## src/rtl/univ_mod_counter_amisha.sv

```systemverilog
// rtl/univ_mod_counter_amisha.sv - W-bit up/down counter with runtime top value, step and wrap/saturate mode
//
// Optional feature macro: UCNT_CMP_EN (adds cmp_amisha / match_amisha compare pulse).
//
// Ports:
//   clk_amisha      in   1       clock, all state on rising edge
//   reset_n_amisha  in   1       synchronous reset, active low
//   syn_clr_amisha  in   1       synchronous clear to 0
//   load_amisha     in   1       synchronous load of d_amisha (clamped to mod)
//   en_amisha       in   1       count enable
//   up_amisha       in   1       1 = count up, 0 = count down
//   sat_amisha      in   1       1 = saturate at bounds, 0 = wrap
//   step_amisha     in   STEP_W  increment per enabled cycle, 0 = hold
//   mod_amisha      in   W       top value, legal count range 0..mod
//   d_amisha        in   W       load value
//   cmp_amisha      in   W       compare value (UCNT_CMP_EN only)
//   q_amisha        out  W       registered count
//   max_tick_amisha out  1       q == mod
//   min_tick_amisha out  1       q == 0
//   wrap_amisha     out  1       registered pulse, high in the cycle q shows a post-wrap value
//   match_amisha    out  1       registered pulse on first cycle q equals cmp (UCNT_CMP_EN only)

module univ_mod_counter_amisha #(
    parameter int W      = 8,
    parameter int STEP_W = 4
) (
    input  logic              clk_amisha,
    input  logic              reset_n_amisha,
    input  logic              syn_clr_amisha,
    input  logic              load_amisha,
    input  logic              en_amisha,
    input  logic              up_amisha,
    input  logic              sat_amisha,
    input  logic [STEP_W-1:0] step_amisha,
    input  logic [W-1:0]      mod_amisha,
    input  logic [W-1:0]      d_amisha,
`ifdef UCNT_CMP_EN
    input  logic [W-1:0]      cmp_amisha,
    output logic              match_amisha,
`endif
    output logic [W-1:0]      q_amisha,
    output logic              max_tick_amisha,
    output logic              min_tick_amisha,
    output logic              wrap_amisha
);

    // Arithmetic width: one bit wider than the wider operand so the sum never truncates
    // and the borrow of a subtraction is visible.
    localparam int CW = ((W > STEP_W) ? W : STEP_W) + 1;

    logic [CW-1:0] q_ext;
    logic [CW-1:0] step_ext;
    logic [CW-1:0] mod_ext;
    logic [CW-1:0] sum;
    logic [CW-1:0] diff;
    logic [W-1:0]  q_next;
    logic          wrap_next;

    assign q_ext    = CW'(q_amisha);
    assign step_ext = CW'(step_amisha);
    assign mod_ext  = CW'(mod_amisha);
    assign sum      = q_ext + step_ext;
    assign diff     = q_ext - step_ext;

    always_comb begin
        q_next    = q_amisha;
        wrap_next = 1'b0;
        if (syn_clr_amisha) begin
            q_next = '0;
        end else if (load_amisha) begin
            q_next = (d_amisha > mod_amisha) ? mod_amisha : d_amisha;
        end else if (en_amisha && (step_amisha != '0)) begin
            if (q_amisha > mod_amisha) begin
                // mod was lowered below the current count: pull back to the top value
                q_next = mod_amisha;
            end else if (up_amisha) begin
                if (sum <= mod_ext) begin
                    q_next = W'(sum);
                end else if (sat_amisha) begin
                    q_next = mod_amisha;
                end else begin
                    // overshoot beyond the bound is discarded, not carried as a remainder
                    q_next    = '0;
                    wrap_next = 1'b1;
                end
            end else begin
                if (q_ext >= step_ext) begin
                    q_next = W'(diff);
                end else if (sat_amisha) begin
                    q_next = '0;
                end else begin
                    q_next    = mod_amisha;
                    wrap_next = 1'b1;
                end
            end
        end
    end

    always_ff @(posedge clk_amisha) begin
        if (!reset_n_amisha) begin
            q_amisha    <= '0;
            wrap_amisha <= 1'b0;
        end else begin
            q_amisha    <= q_next;
            wrap_amisha <= wrap_next;
        end
    end

`ifdef UCNT_CMP_EN
    // Pulses only on arrival at cmp; sitting on cmp keeps it low.
    always_ff @(posedge clk_amisha) begin
        if (!reset_n_amisha) begin
            match_amisha <= 1'b0;
        end else begin
            match_amisha <= (q_next == cmp_amisha) && (q_next != q_amisha);
        end
    end
`endif

    assign max_tick_amisha = (q_amisha == mod_amisha);
    assign min_tick_amisha = (q_amisha == '0);

endmodule

```

## config.mk

```make
export PLATFORM = ihp-sg13g2
export DESIGN_NAME = univ_mod_counter_amisha
export DESIGN_NICKNAME = d
export VERILOG_FILES = /design/src/rtl/univ_mod_counter_amisha.sv
export SDC_FILE = /design/constraint.sdc
export NUM_CORES = 1
export LEC_CHECK = 0
export ABC_CLOCK_PERIOD_IN_PS = 2600
export BUFFER_PORTS_ARGS = -buffer_cell sg13g2_buf_2
export CAP_MARGIN = 20
export CORE_MARGIN = 20
export CORE_UTILIZATION = 60
export CTS_CLUSTER_DIAMETER = 120
export DETAILED_ROUTE_END_ITERATION = 8
export GPL_TIMING_DRIVEN = 0
export PLACE_DENSITY = 0.84
export SLEW_MARGIN = 30
export SYNTH_ARGS = -nofsm -noshare
export SYNTH_HDL_FRONTEND = slang
export SYNTH_SLANG_ARGS = --single-unit
```

## constraint.sdc

```tcl
create_clock -name clk_amisha -period 2.6 [get_ports clk_amisha]
set_clock_uncertainty 0.15 [all_clocks]
set_input_delay 0.13 -clock clk_amisha [delete_from_list [all_inputs] [get_ports clk_amisha]]
set_output_delay 0.13 -clock clk_amisha [all_outputs]
set_load 0.05 [all_outputs]
```

==> results of run 1 <==
[through the flow]
stage / setup WS (ns) / hold slack, ns
2_1_floorplan: 0.00553 / 0.107
3_3_place_gp: 0.341 / 0.243
3_5_place_dp: -0.140 / 0.219
4_1_cts: 0.0411 / 0.0569
5_1_grt: -0.00193 / 0.0664
6_report: 0.113 / 0.0577
[cells in the mapped netlist, types with 4 or more instances]
| master | instances |
|---|---|
| sg13g2_xor2_1 | 4 |
| sg13g2_a22oi_1 | 16 |
| sg13g2_nand2_1 | 27 |
| sg13g2_inv_1 | 22 |
| sg13g2_nand4_1 | 6 |
| sg13g2_xnor2_1 | 15 |
| sg13g2_nor4_1 | 8 |
| sg13g2_buf_1 | 7 |
| sg13g2_nor2_1 | 33 |
| sg13g2_a21oi_2 | 4 |
| sg13g2_nand3_1 | 9 |
| sg13g2_nor2b_1 | 8 |
| sg13g2_dfrbpq_1 | 9 |
| sg13g2_a21o_1 | 15 |
| sg13g2_a21oi_1 | 18 |
| sg13g2_a221oi_1 | 12 |
| sg13g2_mux2_1 | 7 |
| sg13g2_and3_1 | 5 |
| sg13g2_o21ai_1 | 35 |
| sg13g2_and2_1 | 11 |
| sg13g2_nand2b_1 | 14 |
| sg13g2_buf_4 | 7 |
[repair_timing]
item / CTS / global route
setup endpoints to repair: 5 / 5
gates resized for setup: 3 / 6
setup buffers: 3 / 6
pin swaps: 3 / 4
[path summary, 6_finish.rpt]
path | from | endpoint | slack (ns) | depth (start not counted)
worst max-delay path | q_amisha[0] | q_amisha[0] | 0.11 | 17
worst min-delay path | reset_n_amisha | q_amisha[7] | 0.06 | 5
worst max register to register | q_amisha[0] | q_amisha[0] | 0.11 | 17
worst min register to register | q_amisha[6] | q_amisha[6] | 0.23 | 3
[layer usage]
metal / track usage / up-vias / part of all wire
Metal5: 0 / - / 0.0018
Metal4: 0.00137 / 2 / 0.067
Metal3: 0.145 / 130 / 0.46
Metal2: 0.225 / 1140 / 0.47
Metal1: - / 1267 / -
[where the power goes]
group	switching [mW]	internal, mW	total, mW
combinational	0.174	0.130	0.304
clock	0.0452	0.0438	0.0891
sequential	0.00531	0.196	0.201
total	0.225	0.369	0.594
[sequential cells by signal, indices dropped and copies added, names as in the netlist]
register / cells
q_amisha: 8
wrap_amisha: 1
[cells by family (layout without fill, tap and decap cells)]
group           after synthesis  count (layout)  share of synthesized area
flops                         9               9                      0.123
buf+inv                      40             105                      0.108
xor+xnor                     19              19                     0.0768
compound gates              100             100                      0.300
other cells                   1               9                    0.00202
mux                           8               8                     0.0409
simple gates                138             138                      0.349
[worst reg2reg max path, stage delays in order (launching register included)]
cell             delay [ns]
sg13g2_dfrbpq_1        0.23
sg13g2_buf_16          0.10
sg13g2_buf_2           0.12
sg13g2_a22oi_1         0.08
sg13g2_buf_4           0.10
sg13g2_nor4_2          0.14
sg13g2_nor4_2          0.08
sg13g2_buf_2           0.12
sg13g2_nor2_2          0.13
sg13g2_o21ai_1         0.09
sg13g2_a22oi_1         0.13
sg13g2_buf_8           0.11
sg13g2_buf_1           0.16
sg13g2_buf_4           0.15
sg13g2_buf_2           0.13
sg13g2_a21oi_2         0.09
sg13g2_nor4_2          0.13
sg13g2_a21o_1          0.13
[cell type report]
class,count,area share
Tie cell,9,0.0154
Sequential cell,9,0.104
Timing Repair Buffer,61,0.123
Inverter,22,0.0282
Buffer,18,0.0632
Multi-Input combinational cell,265,0.655
Clock buffer,3,0.0102
Clock inverter,1,0.00128
==> results.txt, run 1 <==
For this run, the register share of the synthesized area comes to 0.123. The global-route usage over all layers is 0.0903. The final number of hold-violating endpoints was 0. The count of H-tree levels built during CTS is 1. The number of ports placed on the die boundary came out at 38.

The mapped cell area is ~3600 sq um. The delay of the slowest cell on the worst path came out at ~0.23 ns. The count of nets left with antenna violations once routing finished came out at 0. The total power density per cell area is 140 nW/um^2.

The type of element launching the critical path is a register. The tool flagged a number of max-cap violations equal to 0. The required time at the worst-slack endpoint came out at 2.51 ns.

In the finished design, the share of the clock period the worst path needs comes to 0.956. The detail-routed net length per standard cell came out at 24.0 microns. The synthesized design spends more area on one cell type than any other, namely sg13g2_dfrbpq_1. The number of buffers and inverters on the critical path is 8. Among all flip-flop cells after synthesis, the most frequent one is sg13g2_dfrbpq_1. The detailed-routing iteration count for the pre-antenna-repair pass is 4. The total power draw came out at 0.594 mW. The area enclosed by the die boundary is 13800 sq um. The source-to-sink clock delay at the later pin of the worst-skew pair came out at 0.18 ns. The path type of the worst setup path is reg2reg.

After clock tree synthesis, the flow added hold-fix buffers numbering 0. For the final routed database, the setup TNS stands at 0 ns. The endpoint arrival time on the critical path is 2.40 ns.

The routed length on Metal4 came out at ~630 microns. Measured against its own limit, the worst slew margin works out to 0.876. For this design, the sink count on the clock tree is 9. The total inserted antenna cells came out at 0. The number of max-fanout violations in the final report is 0. The die outline width came out at 117 microns.

The ratio of cells with drive above 1 in the final layout came out at 0.183. The number of DRC markers after the initial detailed-route iteration is 220. In the layout the commonest cells are sg13g2_buf_2, sg13g2_o21ai_1, sg13g2_nor2_1, sg13g2_buf_1, sg13g2_nand2_1.

The flow inserted 0 tap cells. The overall routed net length is a little over 9 mm. For this run, the number of Yosys warnings is 1. The worst IR drop on VDD is 1.27 mV. The number of global-route vias before repair is approximately 2400. The register area is roughly 440 sq um.

Summed over all nets, wire length on Metal3 after detailed routing comes to 4.32 mm. The initial antenna violation count came out at 0. The top fanout value on the critical path came out at 8. The Metal2 layer wirelength in the final routing is 4.36 mm. The multi-input logic area came out at 2780 sq um. Derived from the worst setup path, the maximum achievable clock frequency is roughly 400 MHz. The total global routing overflow is 0. The clock period minus worst slack came out at 2.49 ns.

The final non-filler cell area came out at 4250 sq um. The net count of the finished layout is 416. Summing all placed instances gives a cell area of 4090 sq um. The post-layout instance count excluding filler cells is 388. Measured on the finished design, the core utilization comes to 0.770. The average via count per standard cell is between 6 and 7. Grouping stages by cell kind, the critical path spends the most delay in buffers and inverters.

The post-synthesis average cell area is approximately 11 sq um. The max-slew violation total from the final report came out at 0. The effective utilization at floorplan came out at 0.651. The number of buffers on the longest clock path came out at 2. Leaving out fill and tap cells, the most frequent cell in the layout is sg13g2_buf_2.

The filler cell count is 300. The count of buffers from port buffering came out at 34. The share of synthesized area in the top cell type comes to 0.123. The half-perimeter wire length after detailed placement came out at 7.55 mm.

The via count is 2539. After clock tree synthesis, the clock-pin slew on the worst setup and hold paths is 0.05 ns. The instance count after placement with tap cells included is 375. The static leakage power came out at around 100 nW.

The pin count of the biggest net entering global routing is 9. The number of remaining DRC errors is 0. The site row count came out at 19. The final setup violation count came out at 0. The worst-margin pin slew came out at 0.312 ns. From bottom edge to top edge, the die measures 117 microns. TritonCTS built the clock tree. After floorplanning, the core was sized to cover 5520 sq um. The routability congestion estimate from global placement came out at 0.511. The slowest stage of the critical path is the sg13g2_dfrbpq_1 cell.

Compared with the post-synthesis result, the final layout area differs by 18.3%. The flow ran to the end, and the final reports show no timing, DRC or antenna violations. After synthesis, the cell types taking the most area are sg13g2_dfrbpq_1, sg13g2_o21ai_1, sg13g2_nor2_1, sg13g2_xnor2_1, sg13g2_nand2_1. The number of distinct library cell variants in the gate-level netlist after synthesis came out at 35. The number of standard cells after synthesis came out at 315. The tree is rooted in a sg13g2_buf_4. The critical path goes through buf_16, buf_2, a22oi_1, buf_4, nor4_2, nor4_2, buf_2, nor2_2, o21ai_1, a22oi_1, buf_8, buf_1, buf_4, buf_2, a21oi_2, nor4_2, a21o_1. The total CTS buffers came out at 3. The path class of the tightest hold or removal check is in2reg. The wire length of the first global-routing pass is 14.4 mm.

The worst setup path is captured at a register. The total of flip-flops plus latches after synthesis came out at 9.
Power figures use the tool's default switching activity.
==> run 2: changes to the inputs <==
--- a/config.mk
+++ b/config.mk
@@ -5,15 +5,15 @@
 export SDC_FILE = /design/constraint.sdc
 export NUM_CORES = 1
 export LEC_CHECK = 0
-export ABC_CLOCK_PERIOD_IN_PS = 2600
+export ABC_CLOCK_PERIOD_IN_PS = 2100
 export BUFFER_PORTS_ARGS = -buffer_cell sg13g2_buf_2
 export CAP_MARGIN = 20
 export CORE_MARGIN = 20
-export CORE_UTILIZATION = 60
+export CORE_UTILIZATION = 54
 export CTS_CLUSTER_DIAMETER = 120
 export DETAILED_ROUTE_END_ITERATION = 8
 export GPL_TIMING_DRIVEN = 0
-export PLACE_DENSITY = 0.84
+export PLACE_DENSITY = 0.8
 export SLEW_MARGIN = 30
 export SYNTH_ARGS = -nofsm -noshare
 export SYNTH_HDL_FRONTEND = slang
==> constraint.sdc (replaced) <==
create_clock -name clk_amisha -period 2.1 [get_ports clk_amisha]
set_clock_uncertainty 0.15 [all_clocks]
set_input_delay 0.105 -clock clk_amisha [delete_from_list [all_inputs] [get_ports clk_amisha]]
set_output_delay 0.105 -clock clk_amisha [all_outputs]
set_load 0.05 [all_outputs]
==> run 2 against run 1 <==
Compared with the run above: clock power grew 9.5%; routed wire length is 7.1% higher; power grew 30%; non-clock buffer count up 30; critical path type unchanged; the run now ends with setup timing unresolved; sequential power increased by 26%; combinational power rose by 39%; sequential share of layout area down 0.52 points; critical endpoint is now q_amisha[6]; critical path depth rose by 4.
==> results.txt, run 2 (synthesized netlist as in run 1, its figures left out) <==
The total CTS buffers came out at 3 (unchanged). The routed wire length on Metal3 was 4.45 mm (+2.9%). The global-route usage over all layers is 0.0953 (+0.00493).

The number of global-route vias before repair is 2571 (+9.4%). The area enclosed by the die boundary came out at 14800 sq um (+7.3%). The routability congestion estimate from global placement was 0.503 (-1.7%). The flow ran to the end, but the final reports show violations. The detailed-routing iteration count for the pre-antenna-repair pass is 4 (unchanged).

The count of cells along the worst register-to-register path came to 21 (+4). The total inserted antenna cells is 0 (unchanged). The worst register-to-register path begins at q_amisha[1]. The required time at the worst-slack endpoint is 2.00 ns (-0.51 ns). The worst hold path begins at reset_n_amisha.

The detail-routed net length per standard cell is 23.9 microns (-0.63%). The total global routing overflow is 0 (unchanged). The CTS sink count is 9 (unchanged). The pin count of the biggest net entering global routing came out at 9 (unchanged). The effective utilization at floorplan is 0.586 (-0.0655). The number of DRC markers after the initial detailed-route iteration is 215 (-2.3%). The area of the core is 6130 sq um (+11%).

The timing-limited maximum frequency is 449 MHz (+12%). The static leakage power came out at 127 nW (+27%). The half-perimeter wire length after detailed placement is 7.60 mm (+0.68%). The final worst slack came out at -0.126 ns (-0.239 ns). The site row count is 20 (+1). The total power density per cell area was 168 nW/um^2 (+20%). The count of H-tree levels built during CTS is 1 (unchanged).

The number of buffers and inverters on the critical path was 14 (+6). The library cell appearing most often on the critical path is sg13g2_buf_1. The count of cells along the worst hold path is 5 (unchanged). The period utilization came to 1.06 (+0.104). The worst setup path is of the reg2reg kind.

The register with the most flip-flops in the final layout is q_amisha. The library cell used most frequently in the layout, excluding fill and tap cells, is sg13g2_buf_1. The initial antenna violation count is 0 (unchanged). The largest individual stage delay along the critical path comes from the cell sg13g2_dfrbpq_2. The number of nets in the layout is 446 (+7.2%). The final number of hold-violating endpoints came out at 0 (unchanged). The Metal2 layer wirelength in the final routing came out at 4.72 mm (+8.1%). The worst-margin pin slew came to 0.327 ns (+0.0152 ns).

In this run the worst setup path terminates at q_amisha[6]. The final setup violation count came out at 8 (+8). The relative slew slack came to 0.869 (-0.00607). The minimum setup slack among reg-to-reg paths is -0.13 ns (-0.24 ns). The clock period minus worst slack was 2.23 ns (-0.261 ns).

The worst IR drop on VDD is 1.63 mV (+29%). TritonCTS built the clock tree. The number of buffers on the longest clock path came out at 2 (unchanged). The area growth from synthesis to layout is 28.2%.

The ratio of cells with drive above 1 in the final layout came to 0.206 (+0.0228). The depth of the critical timing path with buffers and inverters included is 21 (+4). The number of ports placed on the die boundary was 38 (unchanged). The number of well-tap cells placed is 0 (unchanged). The family with the most delay on the worst path is buffers and inverters. The number of max-fanout violations in the final report came out at 0 (unchanged).

The instance count after placement with tap cells included is 375 (unchanged). The count of max-cap constraint violations was 0 (unchanged). In this run the critical register-to-register path is captured at q_amisha[6]. The source-to-sink clock delay at the later pin of the worst-skew pair is 0.17 ns (about the same). STA classifies the critical path endpoint as a register.

The count of buffers from port buffering came out at 34 (unchanged). The overall routed net length is 9.98 mm (+7.1%). The type of element launching the critical path is a register. Leaving out fill and tap cells, the most frequent cells in the layout are sg13g2_buf_1, sg13g2_buf_2, sg13g2_o21ai_1, sg13g2_nor2_1, sg13g2_nand2_1. The tree is rooted in a sg13g2_buf_4. The remaining antenna violation count after routing was 0 (unchanged). The largest registers in the layout are q_amisha: 8 flops, wrap_amisha: 1 flops. The hold slack is 0.0408 ns (-0.0168 ns). The max-slew violation total from the final report is 0 (unchanged). The die outline width came to 122 microns (+3.6%). The post-layout instance count excluding filler cells came out at 418 (+7.7%). The worst hold path class is in2reg.

The signal on the critical path passes through buf_1, a22oi_1, buf_2, nor4_2, nor4_2, buf_8, nor2_2, buf_1, buf_1, buf_1, buf_1, buf_1, buf_1, buf_2, buf_1, buf_1, buf_1, buf_1, a21o_1, a21oi_2, o21ai_1. The count of hold-fix buffers inserted at cts is 0 (unchanged). The wire length of the first global-routing pass came out at 16.0 mm (+12%).

The launch point of the critical path is q_amisha[1]. The delay of the slowest cell on the worst path is 0.20 ns (-0.03 ns). The final reports fail on setup timing.

The average via count per standard cell is 6.44 (-1.6%). The vertical extent of the die came to 122 microns (+3.6%). The via count is 2692 (+6.0%). The clock slew seen by the registers of the worst setup and hold paths came out at 0.04 ns (about the same).

The endpoint arrival time on the critical path was 2.12 ns (-0.28 ns). The top fanout value on the critical path came out at 5 (-3). The number of remaining DRC errors is 0 (unchanged). Setup repair after global routing could not meet its margin everywhere. The routed length on Metal4 was 784 microns (+25%). The flip-flop count of the largest register after layout came out at 8 (unchanged).
## run 2: power by group
part | internal, mW | switching, mW
Clock | 0.0539 | 0.0436
Sequential | 0.245 | 0.00713
Combinational | 0.192 | 0.230
## run 2: how the worst min path moves through the flow
stage / endpoint / slack [ns]
after global routing: q_amisha[7] / 0.04
after floorplan: q_amisha[2] / 0.08
after detailed placement: q_amisha[7] / 0.21
after global placement: q_amisha[2] / 0.21
after CTS: q_amisha[7] / 0.03
final: q_amisha[7] / 0.04
## run 2: what timing repair did
action	CTS	global route
setup buffers	42	5
pin swaps	28	17
setup endpoints to repair	9	9
gates resized for setup	27	3
## run 2: routing by layer
metal,vias to the layer above,part of all wire,GRT usage
Metal5,-,0.0034,0
Metal4,4,0.079,0.00131
Metal3,173,0.45,0.150
Metal2,1186,0.47,0.241
Metal1,1329,-,-
## run 2: stage by stage
stage | utilization | instance area, sq um | total power, mW | setup TNS (ns) | setup slack, ns
3_3_place_gp | 0.651 | 3990 | 0.596 | -0.481 | -0.0975
6_report | 0.751 | 4600 | 0.773 | -0.630 | -0.126
2_1_floorplan | - | 3680 | 0.514 | 0 | 0.0107
5_1_grt | 0.751 | 4600 | 0.817 | -1.48 | -0.222
3_5_place_dp | 0.672 | 4120 | 0.613 | -4.49 | -0.675
4_1_cts | 0.744 | 4560 | 0.758 | -0.102 | -0.0278
## run 2: area by class of cell
class	count	area [sq um]
Clock inverter	1	5.44
Sequential cell	9	454
Buffer	16	229
Multi-Input combinational cell	265	2800
Tie cell	9	65.3
Timing Repair Buffer	93	885
Clock buffer	3	43.5
Fill cell	306	1530
Inverter	22	120
## run 2: tightest hold or removal path: cells and delay by family
family / cells / cell delay, ns
buf+inv: 1 / 0.06
compound gates: 3 / 0.11
simple gates: 1 / 0.04
==> run 3: changes to the inputs <==
--- a/config.mk
+++ b/config.mk
@@ -5,11 +5,12 @@
 export SDC_FILE = /design/constraint.sdc
 export NUM_CORES = 1
 export LEC_CHECK = 0
+export ABC_AREA = 1
 export ABC_CLOCK_PERIOD_IN_PS = 2100
 export BUFFER_PORTS_ARGS = -buffer_cell sg13g2_buf_2
 export CAP_MARGIN = 20
 export CORE_MARGIN = 20
-export CORE_UTILIZATION = 54
+export CORE_UTILIZATION = 53
 export CTS_CLUSTER_DIAMETER = 120
 export DETAILED_ROUTE_END_ITERATION = 8
 export GPL_TIMING_DRIVEN = 0
==> run 3 against run 2 <==
Compared with the run above: the flow now finishes without violations; area after synthesis shrank 17%; hold slack gained 0.028 ns; power shrank 12%; via count shrank 17%; design area shrank 20%; register-to-register slack gained 0.22 ns; die area shrank 11%; utilization shrank 6.5 points; maximum frequency grew 11%; combinational power shrank 23%; largest cell class unchanged; highest routed layer is now Metal4.
==> results.txt, run 3 <==
The most flop-heavy register is q_amisha. The critical path is of the reg2reg type. STA classifies the critical path endpoint as a register. The number of DRC markers after the initial detailed-route iteration is 201 (-6.5%). The initial antenna violation count came out at 0 (unchanged). The detail-routed net length per standard cell came out at 20.9 microns (-12%). The ratio of cells with drive above 1 in the final layout came to 0.238 (+0.0322). The half-perimeter wire length after detailed placement was 6.26 mm (-18%). The number of ports placed on the die boundary is 38 (unchanged). The final setup violation count came out at 0 (-8).

The number of remaining DRC errors came to 0 (unchanged). The routability congestion estimate from global placement was 0.506 (+0.72%). The number of warnings issued by yosys came out at 1 (unchanged). The number of standard cells after synthesis is 301 (-4.4%). The core utilization of the finished layout is 0.686 (-0.0647). sg13g2_dfrbpq_1 takes more of the synthesized area than any other cell. The period utilization was 0.954 (-0.106).

The die outline width is 115 microns (-5.4%). The total inserted antenna cells came to 0 (unchanged). The post-synthesis average cell area is 9.89 sq um (-13%). The count of buffers from port buffering is 35 (+2.9%). The total of flip-flops plus latches after synthesis came out at 9 (unchanged). The detailed-routing iteration count for the pre-antenna-repair pass came out at 4 (unchanged). The remaining antenna violation count after routing is 0 (unchanged). The minimum setup slack among reg-to-reg paths is 0.1 ns (+0.22 ns). The number of nets in the layout came to 402 (-9.9%). The count of H-tree levels built during CTS is 1 (unchanged). The pin count of the biggest net entering global routing came to 9 (unchanged). The relative slew slack came to 0.864 (-0.00522). The startpoint identified for the worst hold timing path is load_amisha. The library cells used most frequently in the layout, excluding fill and tap cells, are sg13g2_nand2_1, sg13g2_inv_1, sg13g2_buf_2, sg13g2_a21oi_1, sg13g2_buf_1. The final worst slack is 0.0974 ns (+0.224 ns). The area share of the largest cell type after synthesis came to 0.148 (+0.0253). The capture instance of the worst register-to-register path is q_amisha[3]. The timing-limited maximum frequency came out at 499 MHz (+11%). The count of cells along the worst register-to-register path is 19 (-9.5%). The count of cells along the worst hold path was 4 (-1). The vertical extent of the die is 115 microns (-5.4%).

The wire length of the first global-routing pass is 11.8 mm (-27%). The max-slew violation total from the final report came out at 0 (unchanged). The worst hold path class is in2reg. The worst IR drop on VDD came out at 3.41 mV (+110%). The setup slack at placement came out at -0.139 ns (+0.537 ns).

The cell sitting at the root of the clock tree is a sg13g2_buf_4. The flip-flop count of the largest register after layout came out at 8 (unchanged). The switching power of the nets came out at 0.263 mW (-6.3%).

The mapped cell area is 2980 sq um (-17%). The number of buffers on the longest clock path came to 2 (unchanged). The hold slack is 0.0686 ns (+0.0278 ns). The total global routing overflow is 0 (unchanged).

The site row count is 19 (-5.0%). The count of hold-fix buffers inserted at cts is 0 (unchanged). The total CTS buffers came out at 3 (unchanged). The final number of hold-violating endpoints came out at 0 (unchanged). The number of max-fanout violations in the final report is 0 (unchanged). The logic gate share of total power is 0.477 (-0.070). The area growth from synthesis to layout is 23.1%.

The CTS tree is done. The required time at the worst-slack endpoint came out at 1.99 ns (about the same). The number of distinct library cell variants in the gate-level netlist after synthesis is 26 (-26%).

The top fanout value on the critical path is 8 (+3). The cell with the most instances after synthesis is sg13g2_nand2_1. The clock period minus worst slack is 2.00 ns (-0.224 ns).

The endpoint arrival time on the critical path is 1.90 ns (-0.22 ns). The average via count per standard cell was 5.96 (-7.5%). The CTS sink count came out at 9 (unchanged). In the final layout, the registers with the most flip-flops are q_amisha: 8 flops, wrap_amisha: 1 flops. The source-to-sink clock delay at the later pin of the worst-skew pair came out at 0.17 ns (about the same). The fraction of the yosys area taken by sequential cells came out at 0.148 (+0.0253). Among all flip-flop cells after synthesis, the most frequent one is sg13g2_dfrbpq_1. The total power density per cell area came out at 185 nW/um^2 (+10%). The static leakage power came out at 118 nW (-7.1%). The leading cell type in the layout, fill and taps excluded is sg13g2_nand2_1.

The launching point of the worst reg2reg path is q_amisha[2]. The fraction of power consumed by the clock network is 0.149 (+0.023). Counting instances in the post-synthesis netlist gives the leading cell types as sg13g2_nand2_1, sg13g2_inv_1, sg13g2_a21oi_1, sg13g2_nor2_1, sg13g2_o21ai_1. The number of well-tap cells placed is 0 (unchanged). The aggregate negative setup slack is 0 ns (+0.630 ns).

The end of the worst hold path is q_amisha[7]. The number of global-route vias before repair is 1979 (-23%). The global-route usage over all layers is 0.0796 (-0.0157). The flow ran to the end, and the final reports show no timing, DRC or antenna violations.

The area of the core is 5340 sq um (-13%). The cell-internal power came out at 0.416 mW (-15%). The worst setup path is launched from a register. The area enclosed by the die boundary came out at 13200 sq um (-11%). The overall routed net length came out at 7.82 mm (-22%). The total power draw came out at 0.679 mW (-12%). The count of max-cap constraint violations is 0 (unchanged).

The sequential cell fraction of total power came out at 0.374 (+0.047). The switching part of the total came out at 0.387 (+0.0240). By area the synthesized netlist is led by sg13g2_dfrbpq_1, sg13g2_nand2_1, sg13g2_a21oi_1, sg13g2_o21ai_1, sg13g2_inv_1.

The clock slew seen by the registers of the worst setup and hold paths came out at 0.05 ns (about the same). The worst-margin pin slew came out at 0.340 ns (+0.0131 ns). The effective utilization at floorplan came out at 0.557 (-0.0283). The via count came to 2228 (-17%).
run 3: through the flow:
step           cells  area (sq um)
2_1_floorplan    309          3040
3_3_place_gp     344          3350
3_5_place_dp     352          3410
4_1_cts          357          3480
5_1_grt          374          3670
6_report         374          3670
run 3: cell families after synthesis:
family          share of synthesized area
compound gates                      0.252
other cells                       0.00244
simple gates                        0.461
xor+xnor                           0.0488
buf+inv                            0.0871
flops                               0.148
run 3: area by class of cell:
| type | count | area, sq um |
|---|---|---|
| Clock buffer | 3 | 43.5 |
| Timing Repair Buffer | 61 | 546 |
| Inverter | 39 | 218 |
| Tie cell | 9 | 65.3 |
| Multi-Input combinational cell | 246 | 2290 |
| Buffer | 6 | 47.2 |
| Clock inverter | 1 | 5.44 |
| Sequential cell | 9 | 448 |
| Fill cell | 326 | 1680 |
run 3: worst max-delay path by stage:
stage | startpoint | endpoint
after detailed placement | q_amisha[2] | q_amisha[3]
final | q_amisha[2] | q_amisha[3]
after CTS | q_amisha[2] | q_amisha[5]
after global routing | q_amisha[1] | q_amisha[2]
after global placement | q_amisha[0] | q_amisha[5]
after floorplan | q_amisha[6] | q_amisha[5]
run 3: power groups by stage:
stage / combinational [mW] / sequential (mW) / clock [mW]
after CTS: 0.296 / 0.253 / 0.101
after floorplan: 0.196 / 0.268 / 0
after global routing: 0.354 / 0.254 / 0.110
final: 0.324 / 0.254 / 0.101
after global placement: 0.281 / 0.256 / 0
after detailed placement: 0.294 / 0.255 / 0
run 3: what timing repair did:
action                     4_1_cts  5_1_grt
setup buffers                    1       17
gates resized for setup          5       14
pin swaps                        0        7
setup endpoints to repair        7        8
run 3: routing by layer:
layer,track usage,vias to the layer above,wire [microns],part of all wire
Metal5,0,-,0,0
Metal4,0.00336,0,591,0.076
Metal3,0.117,109,3210,0.41
Metal2,0.210,981,4020,0.51
Metal1,-,1138,-,-
run 3: worst max-delay path, stage by stage (launching register included):
cell	delay, ns
sg13g2_dfrbpq_2	0.22
sg13g2_xnor2_1	0.14
sg13g2_inv_1	0.08
sg13g2_nand2_2	0.06
sg13g2_nand2_2	0.05
sg13g2_nand2_2	0.05
sg13g2_nand2_2	0.05
sg13g2_nand3_1	0.18
sg13g2_nand3_1	0.09
sg13g2_nor2b_2	0.13
sg13g2_nand2_2	0.06
sg13g2_nand2_2	0.05
sg13g2_buf_8	0.08
sg13g2_nand2_2	0.06
sg13g2_buf_8	0.10
sg13g2_nand2_1	0.03
sg13g2_nand3_1	0.10
sg13g2_nand2_1	0.07
sg13g2_nand2_2	0.05
sg13g2_a21oi_2	0.07
